### src/rtl/pipe_pkg.sv
// rtl/pipe_pkg.sv - default widths, NOP control word and control field layout for pipe_stage
package pipe_pkg;

    localparam int DATA_W_DEF = 64;
    localparam int CTRL_W_DEF = 24;
    localparam logic [CTRL_W_DEF-1:0] NOP_CTRL_DEF = '0;

    // Control word layout, LSB first; bits above WREG are spare.
    localparam int ALUOP_OFS   = 0;
    localparam int ALUOP_W     = 4;
    localparam int ALU1SEL_OFS = 4;
    localparam int ALU1SEL_W   = 2;
    localparam int ALU2SEL_OFS = 6;
    localparam int ALU2SEL_W   = 2;
    localparam int MEMWE_OFS   = 8;
    localparam int MEMRE_OFS   = 9;
    localparam int REGWE_OFS   = 10;
    localparam int REGWSEL_OFS = 11;
    localparam int REGWSEL_W   = 2;
    localparam int HALT_OFS    = 13;
    localparam int WREG_OFS    = 14;
    localparam int WREG_W      = 4;

    typedef struct packed {
        logic [WREG_W-1:0]    wreg;
        logic                 halt;
        logic [REGWSEL_W-1:0] regwsel;
        logic                 regwe;
        logic                 memre;
        logic                 memwe;
        logic [ALU2SEL_W-1:0] alu2sel;
        logic [ALU1SEL_W-1:0] alu1sel;
        logic [ALUOP_W-1:0]   aluop;
    } ctrl_fields_t;

endpackage

### src/rtl/pipe_skid_buf.sv
// rtl/pipe_skid_buf.sv - one {ctrl,data} pipeline entry with its valid bit
module pipe_skid_buf
    import pipe_pkg::*;
#(
    parameter int                 DATA_W   = DATA_W_DEF,
    parameter int                 CTRL_W   = CTRL_W_DEF,
    parameter logic [CTRL_W-1:0]  NOP_CTRL = CTRL_W'(NOP_CTRL_DEF)
) (
    input  logic              clk,
    input  logic              rst,
    input  logic              wr_en_i,
    input  logic              wr_valid_i,
    input  logic [CTRL_W-1:0] wr_ctrl_i,
    input  logic [DATA_W-1:0] wr_data_i,
    output logic              valid_o,
    output logic [CTRL_W-1:0] ctrl_o,
    output logic [DATA_W-1:0] data_o
);

    logic              valid_q;
    logic [CTRL_W-1:0] ctrl_q;
    logic [DATA_W-1:0] data_q;

    // Invalidating writes park ctrl at NOP but leave the data payload alone.
    always_ff @(posedge clk or negedge rst) begin
        if (!rst) begin
            valid_q <= 1'b0;
            ctrl_q  <= NOP_CTRL;
            data_q  <= '0;
        end else if (wr_en_i) begin
            valid_q <= wr_valid_i;
            if (wr_valid_i) begin
                ctrl_q <= wr_ctrl_i;
                data_q <= wr_data_i;
            end else begin
                ctrl_q <= NOP_CTRL;
            end
        end
    end

    assign valid_o = valid_q;
    assign ctrl_o  = ctrl_q;
    assign data_o  = data_q;

endmodule

### src/rtl/pipe_stage.sv
// rtl/pipe_stage.sv - pipeline stage register with handshake, stall and flush; PIPE_STAGE_SKID_EN adds a 2-entry skid
module pipe_stage
    import pipe_pkg::*;
#(
    parameter int                 DATA_W   = DATA_W_DEF,
    parameter int                 CTRL_W   = CTRL_W_DEF,
    parameter logic [CTRL_W-1:0]  NOP_CTRL = CTRL_W'(NOP_CTRL_DEF)
) (
    input  logic              clk,
    input  logic              rst,
    input  logic              in_valid,
    output logic              in_ready,
    input  logic [CTRL_W-1:0] in_ctrl,
    input  logic [DATA_W-1:0] in_data,
    output logic              out_valid,
    input  logic              out_ready,
    output logic [CTRL_W-1:0] out_ctrl,
    output logic [DATA_W-1:0] out_data,
    input  logic              stall,
    input  logic              flush,
    output logic [1:0]        occupancy
);

    logic              accept;
    logic              deliver;
    logic [1:0]        occ_q;
    logic [1:0]        occ_d;
    logic              m_valid;
    logic [CTRL_W-1:0] m_ctrl;
    logic [DATA_W-1:0] m_data;
    logic              m_wr_en;
    logic              m_wr_valid;
    logic [CTRL_W-1:0] m_wr_ctrl;
    logic [DATA_W-1:0] m_wr_data;

    assign out_valid = m_valid & ~stall;
    assign out_ctrl  = out_valid ? m_ctrl : NOP_CTRL;
    assign out_data  = m_data;
    assign deliver   = out_valid & out_ready;
    assign accept    = in_valid & in_ready;
    assign occupancy = occ_q;

    pipe_skid_buf #(.DATA_W(DATA_W), .CTRL_W(CTRL_W), .NOP_CTRL(NOP_CTRL)) u_main (
        .clk        (clk),
        .rst        (rst),
        .wr_en_i    (m_wr_en),
        .wr_valid_i (m_wr_valid),
        .wr_ctrl_i  (m_wr_ctrl),
        .wr_data_i  (m_wr_data),
        .valid_o    (m_valid),
        .ctrl_o     (m_ctrl),
        .data_o     (m_data)
    );

`ifdef PIPE_STAGE_SKID_EN
    logic              ready_q;
    logic              s_valid;
    logic [CTRL_W-1:0] s_ctrl;
    logic [DATA_W-1:0] s_data;
    logic              s_wr_en;
    logic              s_wr_valid;

    // Registered room indicator keeps out_ready out of the in_ready path.
    assign in_ready = ready_q & ~stall & ~flush;

    always_ff @(posedge clk or negedge rst) begin
        if (!rst) begin
            ready_q <= 1'b1;
        end else begin
            ready_q <= (occ_d < 2'd2);
        end
    end

    always_comb begin
        m_wr_en    = 1'b0;
        m_wr_valid = 1'b0;
        m_wr_ctrl  = in_ctrl;
        m_wr_data  = in_data;
        s_wr_en    = 1'b0;
        s_wr_valid = 1'b0;
        if (flush) begin
            m_wr_en = 1'b1;
            s_wr_en = 1'b1;
        end else if (deliver) begin
            m_wr_en = 1'b1;
            if (s_valid) begin
                m_wr_valid = 1'b1;
                m_wr_ctrl  = s_ctrl;
                m_wr_data  = s_data;
                s_wr_en    = 1'b1;
                s_wr_valid = accept;
            end else begin
                m_wr_valid = accept;
            end
        end else if (accept) begin
            if (m_valid) begin
                s_wr_en    = 1'b1;
                s_wr_valid = 1'b1;
            end else begin
                m_wr_en    = 1'b1;
                m_wr_valid = 1'b1;
            end
        end
    end

    pipe_skid_buf #(.DATA_W(DATA_W), .CTRL_W(CTRL_W), .NOP_CTRL(NOP_CTRL)) u_skid (
        .clk        (clk),
        .rst        (rst),
        .wr_en_i    (s_wr_en),
        .wr_valid_i (s_wr_valid),
        .wr_ctrl_i  (in_ctrl),
        .wr_data_i  (in_data),
        .valid_o    (s_valid),
        .ctrl_o     (s_ctrl),
        .data_o     (s_data)
    );
`else
    assign in_ready   = ~stall & ~flush & (~m_valid | out_ready);
    assign m_wr_en    = flush | accept | deliver;
    assign m_wr_valid = ~flush & accept;
    assign m_wr_ctrl  = in_ctrl;
    assign m_wr_data  = in_data;
`endif

    always_comb begin
        occ_d = occ_q;
        if (flush) begin
            occ_d = '0;
        end else if (accept & ~deliver) begin
            occ_d = occ_q + 2'd1;
        end else if (deliver & ~accept) begin
            occ_d = occ_q - 2'd1;
        end
    end

    always_ff @(posedge clk or negedge rst) begin
        if (!rst) begin
            occ_q <= '0;
        end else begin
            occ_q <= occ_d;
        end
    end

endmodule
### config.mk
export PLATFORM = asap7
export DESIGN_NAME = pipe_stage
export DESIGN_NICKNAME = d
export VERILOG_FILES = /design/src/rtl/pipe_pkg.sv /design/src/rtl/pipe_skid_buf.sv /design/src/rtl/pipe_stage.sv
export SDC_FILE = /design/constraint.sdc
export NUM_CORES = 1
export LEC_CHECK = 0
export ABC_CLOCK_PERIOD_IN_PS = 190
export BUFFER_PORTS_ARGS = -buffer_cell BUFx2_ASAP7_75t_R
export CORE_ASPECT_RATIO = 1.4
export CORE_MARGIN = 2
export CORE_UTILIZATION = 45
export CORNER = TC
export CTS_CLUSTER_SIZE = 14
export DETAILED_ROUTE_END_ITERATION = 12
export GPL_TIMING_DRIVEN = 0
export PLACE_DENSITY = 0.78
export SYNTH_ARGS = -nofsm -noshare
export SYNTH_HDL_FRONTEND = slang
export SYNTH_SLANG_ARGS = --single-unit
### constraint.sdc
# times in ps, capacitances in fF
create_clock -name clk -period 190 [get_ports clk]
set_input_delay 28.5 -clock clk [delete_from_list [all_inputs] [get_ports clk]]
set_output_delay 28.5 -clock clk [all_outputs]
set_load 10 [all_outputs]
Word-level counts from Yosys, hierarchy flattened
Cells that the tools add are included.

cells by class
  add/sub/neg operators = 2
  multiplexer cells = 5
  bitwise gates (word level) = 16
  reductions and logical operators = 2

operators with widths
  cell                                              number
  2-to-1 mux 24 bit                                 2
  bitwise AND 1 bit                                 8
  2-to-1 mux 2 bit                                  3
  NOT 1 bit                                         5
  OR 1 bit                                          3
  nonzero test 3 bit                                1
  adder 2 x 1 -> 2 bit, second input constant       1
  AND reduction 2 bit                               1
  subtractor 2 x 1 -> 2 bit, second input constant  1

word-level totals
  bits in registers = 91
  bits of input ports = 94
  output and inout bits = 92
  logic and storage cells = 29

Longest topological paths before layout
  depth after elaboration = 9
  gate-level depth with buffers = 6
  mapped depth without buffers = 4

Hierarchy
A second synthesis with hierarchy kept.

second synthesis, totals
  cell total of the unflattened synthesis = 444
  area, all modules = 64.750 um^2

modules (own cells, without submodules)
  module         times used  cells each  area each (um^2)  sequential area each (um^2)
  pipe_skid_buf  1           385         58.714            33.738
  pipe_stage     1           59          6.036             0.758

Worst setup path before layout
Ideal clock, no wire load.

  path kind = register to output
  start = reg u_main.valid_q (netlist: u_main.valid_o)
  end = out out_ctrl[14]
  data arrival time = 222.4 ps
  data required time = 161.5 ps
  path slack = -60.9 ps
  cell stages (with the launch flop) = 5
  path buffers = 2
  path through = DFFASRHQNx1 > BUFx4f > NOR2x1 > BUFx2 > AND2x2

on the way
  longest elaborated chain between the ends = 2

RTL lines
  element                 line                 source
  from (decl)             pipe_skid_buf.sv:20  logic valid_q;
  from (signal assigned)  pipe_skid_buf.sv:31  valid_q <= wr_valid_i;
  bitwise AND 1 bit       pipe_stage.sv:36     assign out_valid = m_valid & ~stall;
  net out_valid           pipe_stage.sv:15     output logic out_valid,
  2-to-1 mux 24 bit       pipe_stage.sv:37     assign out_ctrl = out_valid ? m_ctrl : NOP_CTRL;
  to (decl)               pipe_stage.sv:17     output logic [CTRL_W-1:0] out_ctrl,

The timed path passes the listed nets, and every way through them passes these cells.

Worst setup path in the final report
  start = reg u_main.valid_q (netlist: u_main.valid_o)
  end = out out_ctrl[13]

on the way
  longest elaborated chain between the ends = 2

RTL lines
  element            line
  bitwise AND 1 bit  pipe_stage.sv:36
  2-to-1 mux 24 bit  pipe_stage.sv:37

No other way between the ends.

==> impl_metrics.tcl <==
set metrics [dict create \
    timing.critical_path.cells "BUFx6f, NOR2x2, BUFx6f, AND2x4, BUFx12f" \
    groute.usage.overall_pct 10.2 \
    detailroute.via_count 5937 \
    timing.slew.headroom_pct 67.6 \
    place_worst_setup_slack_ps -43.2 \
    cp-end-kind "output port" \
    first_global_vias 5738 \
    initial_utilization_pct 46.0 \
    setup_viol 182 \
    period_minus_slack_ps 280 \
    worstPathMaxFanout 6 \
    syn-instance-count 411 \
    cpPeakStageDelay_ps 64 \
    n_fill_cell 437 \
    total_die_area_um2 244 \
    i_o_pin_count 186 \
    yosys_register_bits 91 \
    rows 50 \
    ctsRootBufferMaster "BUFx4" \
    worst_clock_skew_ps 3.93 \
    clkSlewWorstSetupHoldPaths_ps 26 \
    place_hpwl_um 1290 \
    worst_path_most_repeated_cell "BUFx6f" \
    crit_path_end "out_ctrl[13]" \
    layout-area-overhead-vs-synth_pct 83.4 \
    antenna-diode-count 0 \
    critical_path.reg2reg.startpoint "u_main.valid_o" \
    number_of_warnings_printed_during_yosys_synthesis 1 \
    place_inst 786 \
    violation_count_after_the_first_detailed_route_iteration 134 \
    cts_tree "built" \
    cts.sinks 91 \
    post_synth_instance_area_um2 60.3 \
    count_of_cell_instances_traversed_by_the_critical_path 5 \
    grt_setup_unrepaired "true" \
    globalRouteOverflowTotal 0 \
    h-tree-depth 3 \
    failed_checks "negative setup slack" \
    worstMarginPinSlew_ps 104 \
    slew_viol_final 0 \
    cts_buffer_depth 2 \
    nets 962 \
    hold_path.class "primary input to flip-flop" \
    syn_area_per_cell_um2 0.147 \
    finalWorstSetupSlack_ps -89.9 \
    worst_path_dominant_cell_family "buffers and inverters" \
    core_region_area_um2 131 \
    drt_pre_antenna_iters 4 \
    critical_path.startpoint_type "flip-flop" \
    ff2ff_path_depth 7 \
    die-height_um 17.7 \
    status "complete, but fails checks" \
    drt_wl_total_um 2250 \
    cp-startpoint "u_main.valid_o" \
    cts_made_buffers 9 \
    p_per_area_nw_per_um2 16400 \
    max-vdd-ir-drop_v 0.00740 \
    drive_above_1_share_pct 67.6 \
    grt_pass1_wl_um 3170 \
    critical_path_buf_inv_count 3 \
    worstPathRequired_ps 162 \
    ant_nets 0 \
    routed_via_density 6.10 \
    drt_drc_violations_left 0 \
    classification_of_the_worst_setup_path "flip-flop to output port" \
    critical_path.slowest_cell "DFFASRHQNx1" \
    r2r-end "u_main.data_o[18]" \
    data_arrival_time_of_the_critical_path_ps 251 \
    cap_viol_max_count 0 \
    finish.cell_count_without_fillers 973 \
    numPortBuffers 183 \
    die_width_um 13.8 \
    final_hold_viol_count 0 \
    reg2reg_setup_slack_ps -69 \
    ys_types 22 \
    place_congestion 0.566 \
    detailed_route_wire_length_per_cell_um 2.31 \
    power_leakage_uw 0.115 \
    fmax_mhz 3570 \
    layout_worst_path_cycle_share_pct 147 \
    yosysSeqAreaShare_pct 57.2 \
    clk-insertion-delay-late_ps 64 \
    grt_max_degree 44 \
]
## report_power, final
group / internal [µW] / switching [µW] / leakage, µW
registers: 529 / 40.2 / 0.0148
logic: 402 / 509 / 0.0978
clock network: 139 / 192 / 0.00200
## per-layer routing
metal	global-route usage, %	wire, µm	vias to the layer above
M1	-	-	2097
M2	17.8	656	3126
M3	22.4	1180	570
M4	4.53	265	142
M5	4.71	147	2
M6	0	0	0
M7	0	0	-
## cells in the mapped netlist
library cell / number / area share, %
DFFASRHQNx1: 91 / 57
OR4x1: 1 / 0.17
BUFx2: 12 / 1.5
AOI211x1: 1 / 0.29
OA211x2: 1 / 0.19
INVx1: 94 / 6.8
TIEHIx1: 1 / 0.073
AO21x2: 40 / 6.8
AND2x2: 89 / 13
BUFx6f: 7 / 1.7
AOI21x1: 1 / 0.19
OA21x2: 6 / 1.0
BUFx4f: 4 / 0.77
BUFx3: 2 / 0.29
OR2x2: 1 / 0.15
NOR2x1: 4 / 0.58
NOR3x1: 1 / 0.27
AND4x1: 1 / 0.17
AO21x1: 27 / 3.9
AND3x1: 2 / 0.29
NAND2x1: 1 / 0.15
AO32x1: 24 / 4.6
## cell type report
class | count | area, µm² | area share [%]
Multi-Input combinational cell | 201 | 21.0 | 18.9
Tie cell | 91 | 3.98 | 3.60
Clock buffer | 13 | 1.41 | 1.28
Tap cell | 100 | 2.92 | 2.64
Inverter | 94 | 4.87 | 4.40
Buffer | 24 | 3.75 | 3.39
Timing Repair Buffer | 356 | 38.0 | 34.3
Sequential cell | 91 | 34.5 | 31.2
Clock inverter | 3 | 0.262 | 0.237
## cell usage in the layout (no fill, tap or decap), types with 2 or more instances in the layout
cell         instances
AND2x2              65
AND2x4              24
AO21x1              27
AO21x2              40
AO32x1              24
BUFx12f             30
BUFx2              204
BUFx3               50
BUFx4                9
BUFx6f              96
BUFx8                2
DFFASRHQNx1         91
INVx1               42
INVx2               52
NOR2x1               2
NOR2x2               3
OA21x2               6
TIEHIx1             91
## kinds of logic (layout without fill, tap and decap cells)
| group | count (synthesis) | after routing | share of synthesized area [%] |
|---|---|---|---|
| flip-flops | 91 | 91 | 57.2 |
| AO/OA/AOI/OAI | 100 | 100 | 17.0 |
| buffers and inverters | 119 | 490 | 11.0 |
| other | 1 | 91 | 0.0725 |
| AND/OR/NAND/NOR | 100 | 101 | 14.7 |
## tightest hold or removal path, cell delays in order
cell    delay, ps
BUFx2          15
BUFx2          17
AO32x1         23
## how the worst min path moves through the flow
stage	startpoint	end	cells past startpoint
floorplan	rst	occupancy[0]	0
global placement	flush	u_main.valid_o	2
detailed placement	rst	u_main.data_o[19]	1
CTS	in_ctrl[9]	u_main.ctrl_o[9]	3
global route	in_ctrl[15]	u_main.ctrl_o[15]	3
finish	in_ctrl[6]	u_main.ctrl_o[6]	3
## registers in the layout, indices dropped and copies added (netlist names)
name / cells
u_main.ctrl_o: 24
occupancy: 2
u_main.data_o: 64
u_main.valid_o: 1
## stage by stage
step / area (µm²) / util (%) / total power, µW / setup TNS (ps) / hold WS (ps)
2_1_floorplan: 65.9 / - / 1040 / -1733 / 7.34
3_3_place_gp: 82.2 / 62.6 / 1200 / -3235 / 52.3
3_5_place_dp: 83.0 / 63.2 / 1210 / -3537 / 38.7
4_1_cts: 107 / 81.6 / 1740 / -8968 / 0.0670
5_1_grt: 111 / 84.3 / 1850 / -9171 / 0.174
6_report: 111 / 84.3 / 1810 / -8319 / 3.20
## what timing repair did
item | in CTS | in global routing
pin swaps | 29 | 3
setup endpoints to repair | 182 | 183
hold buffers | 101 | 8
resized for setup | 364 | 48
hold endpoints to repair | 112 | 8
setup buffers | 29 | 22
gates cloned | 14 | 0
Note: power is estimated with default switching activity, not from simulation.
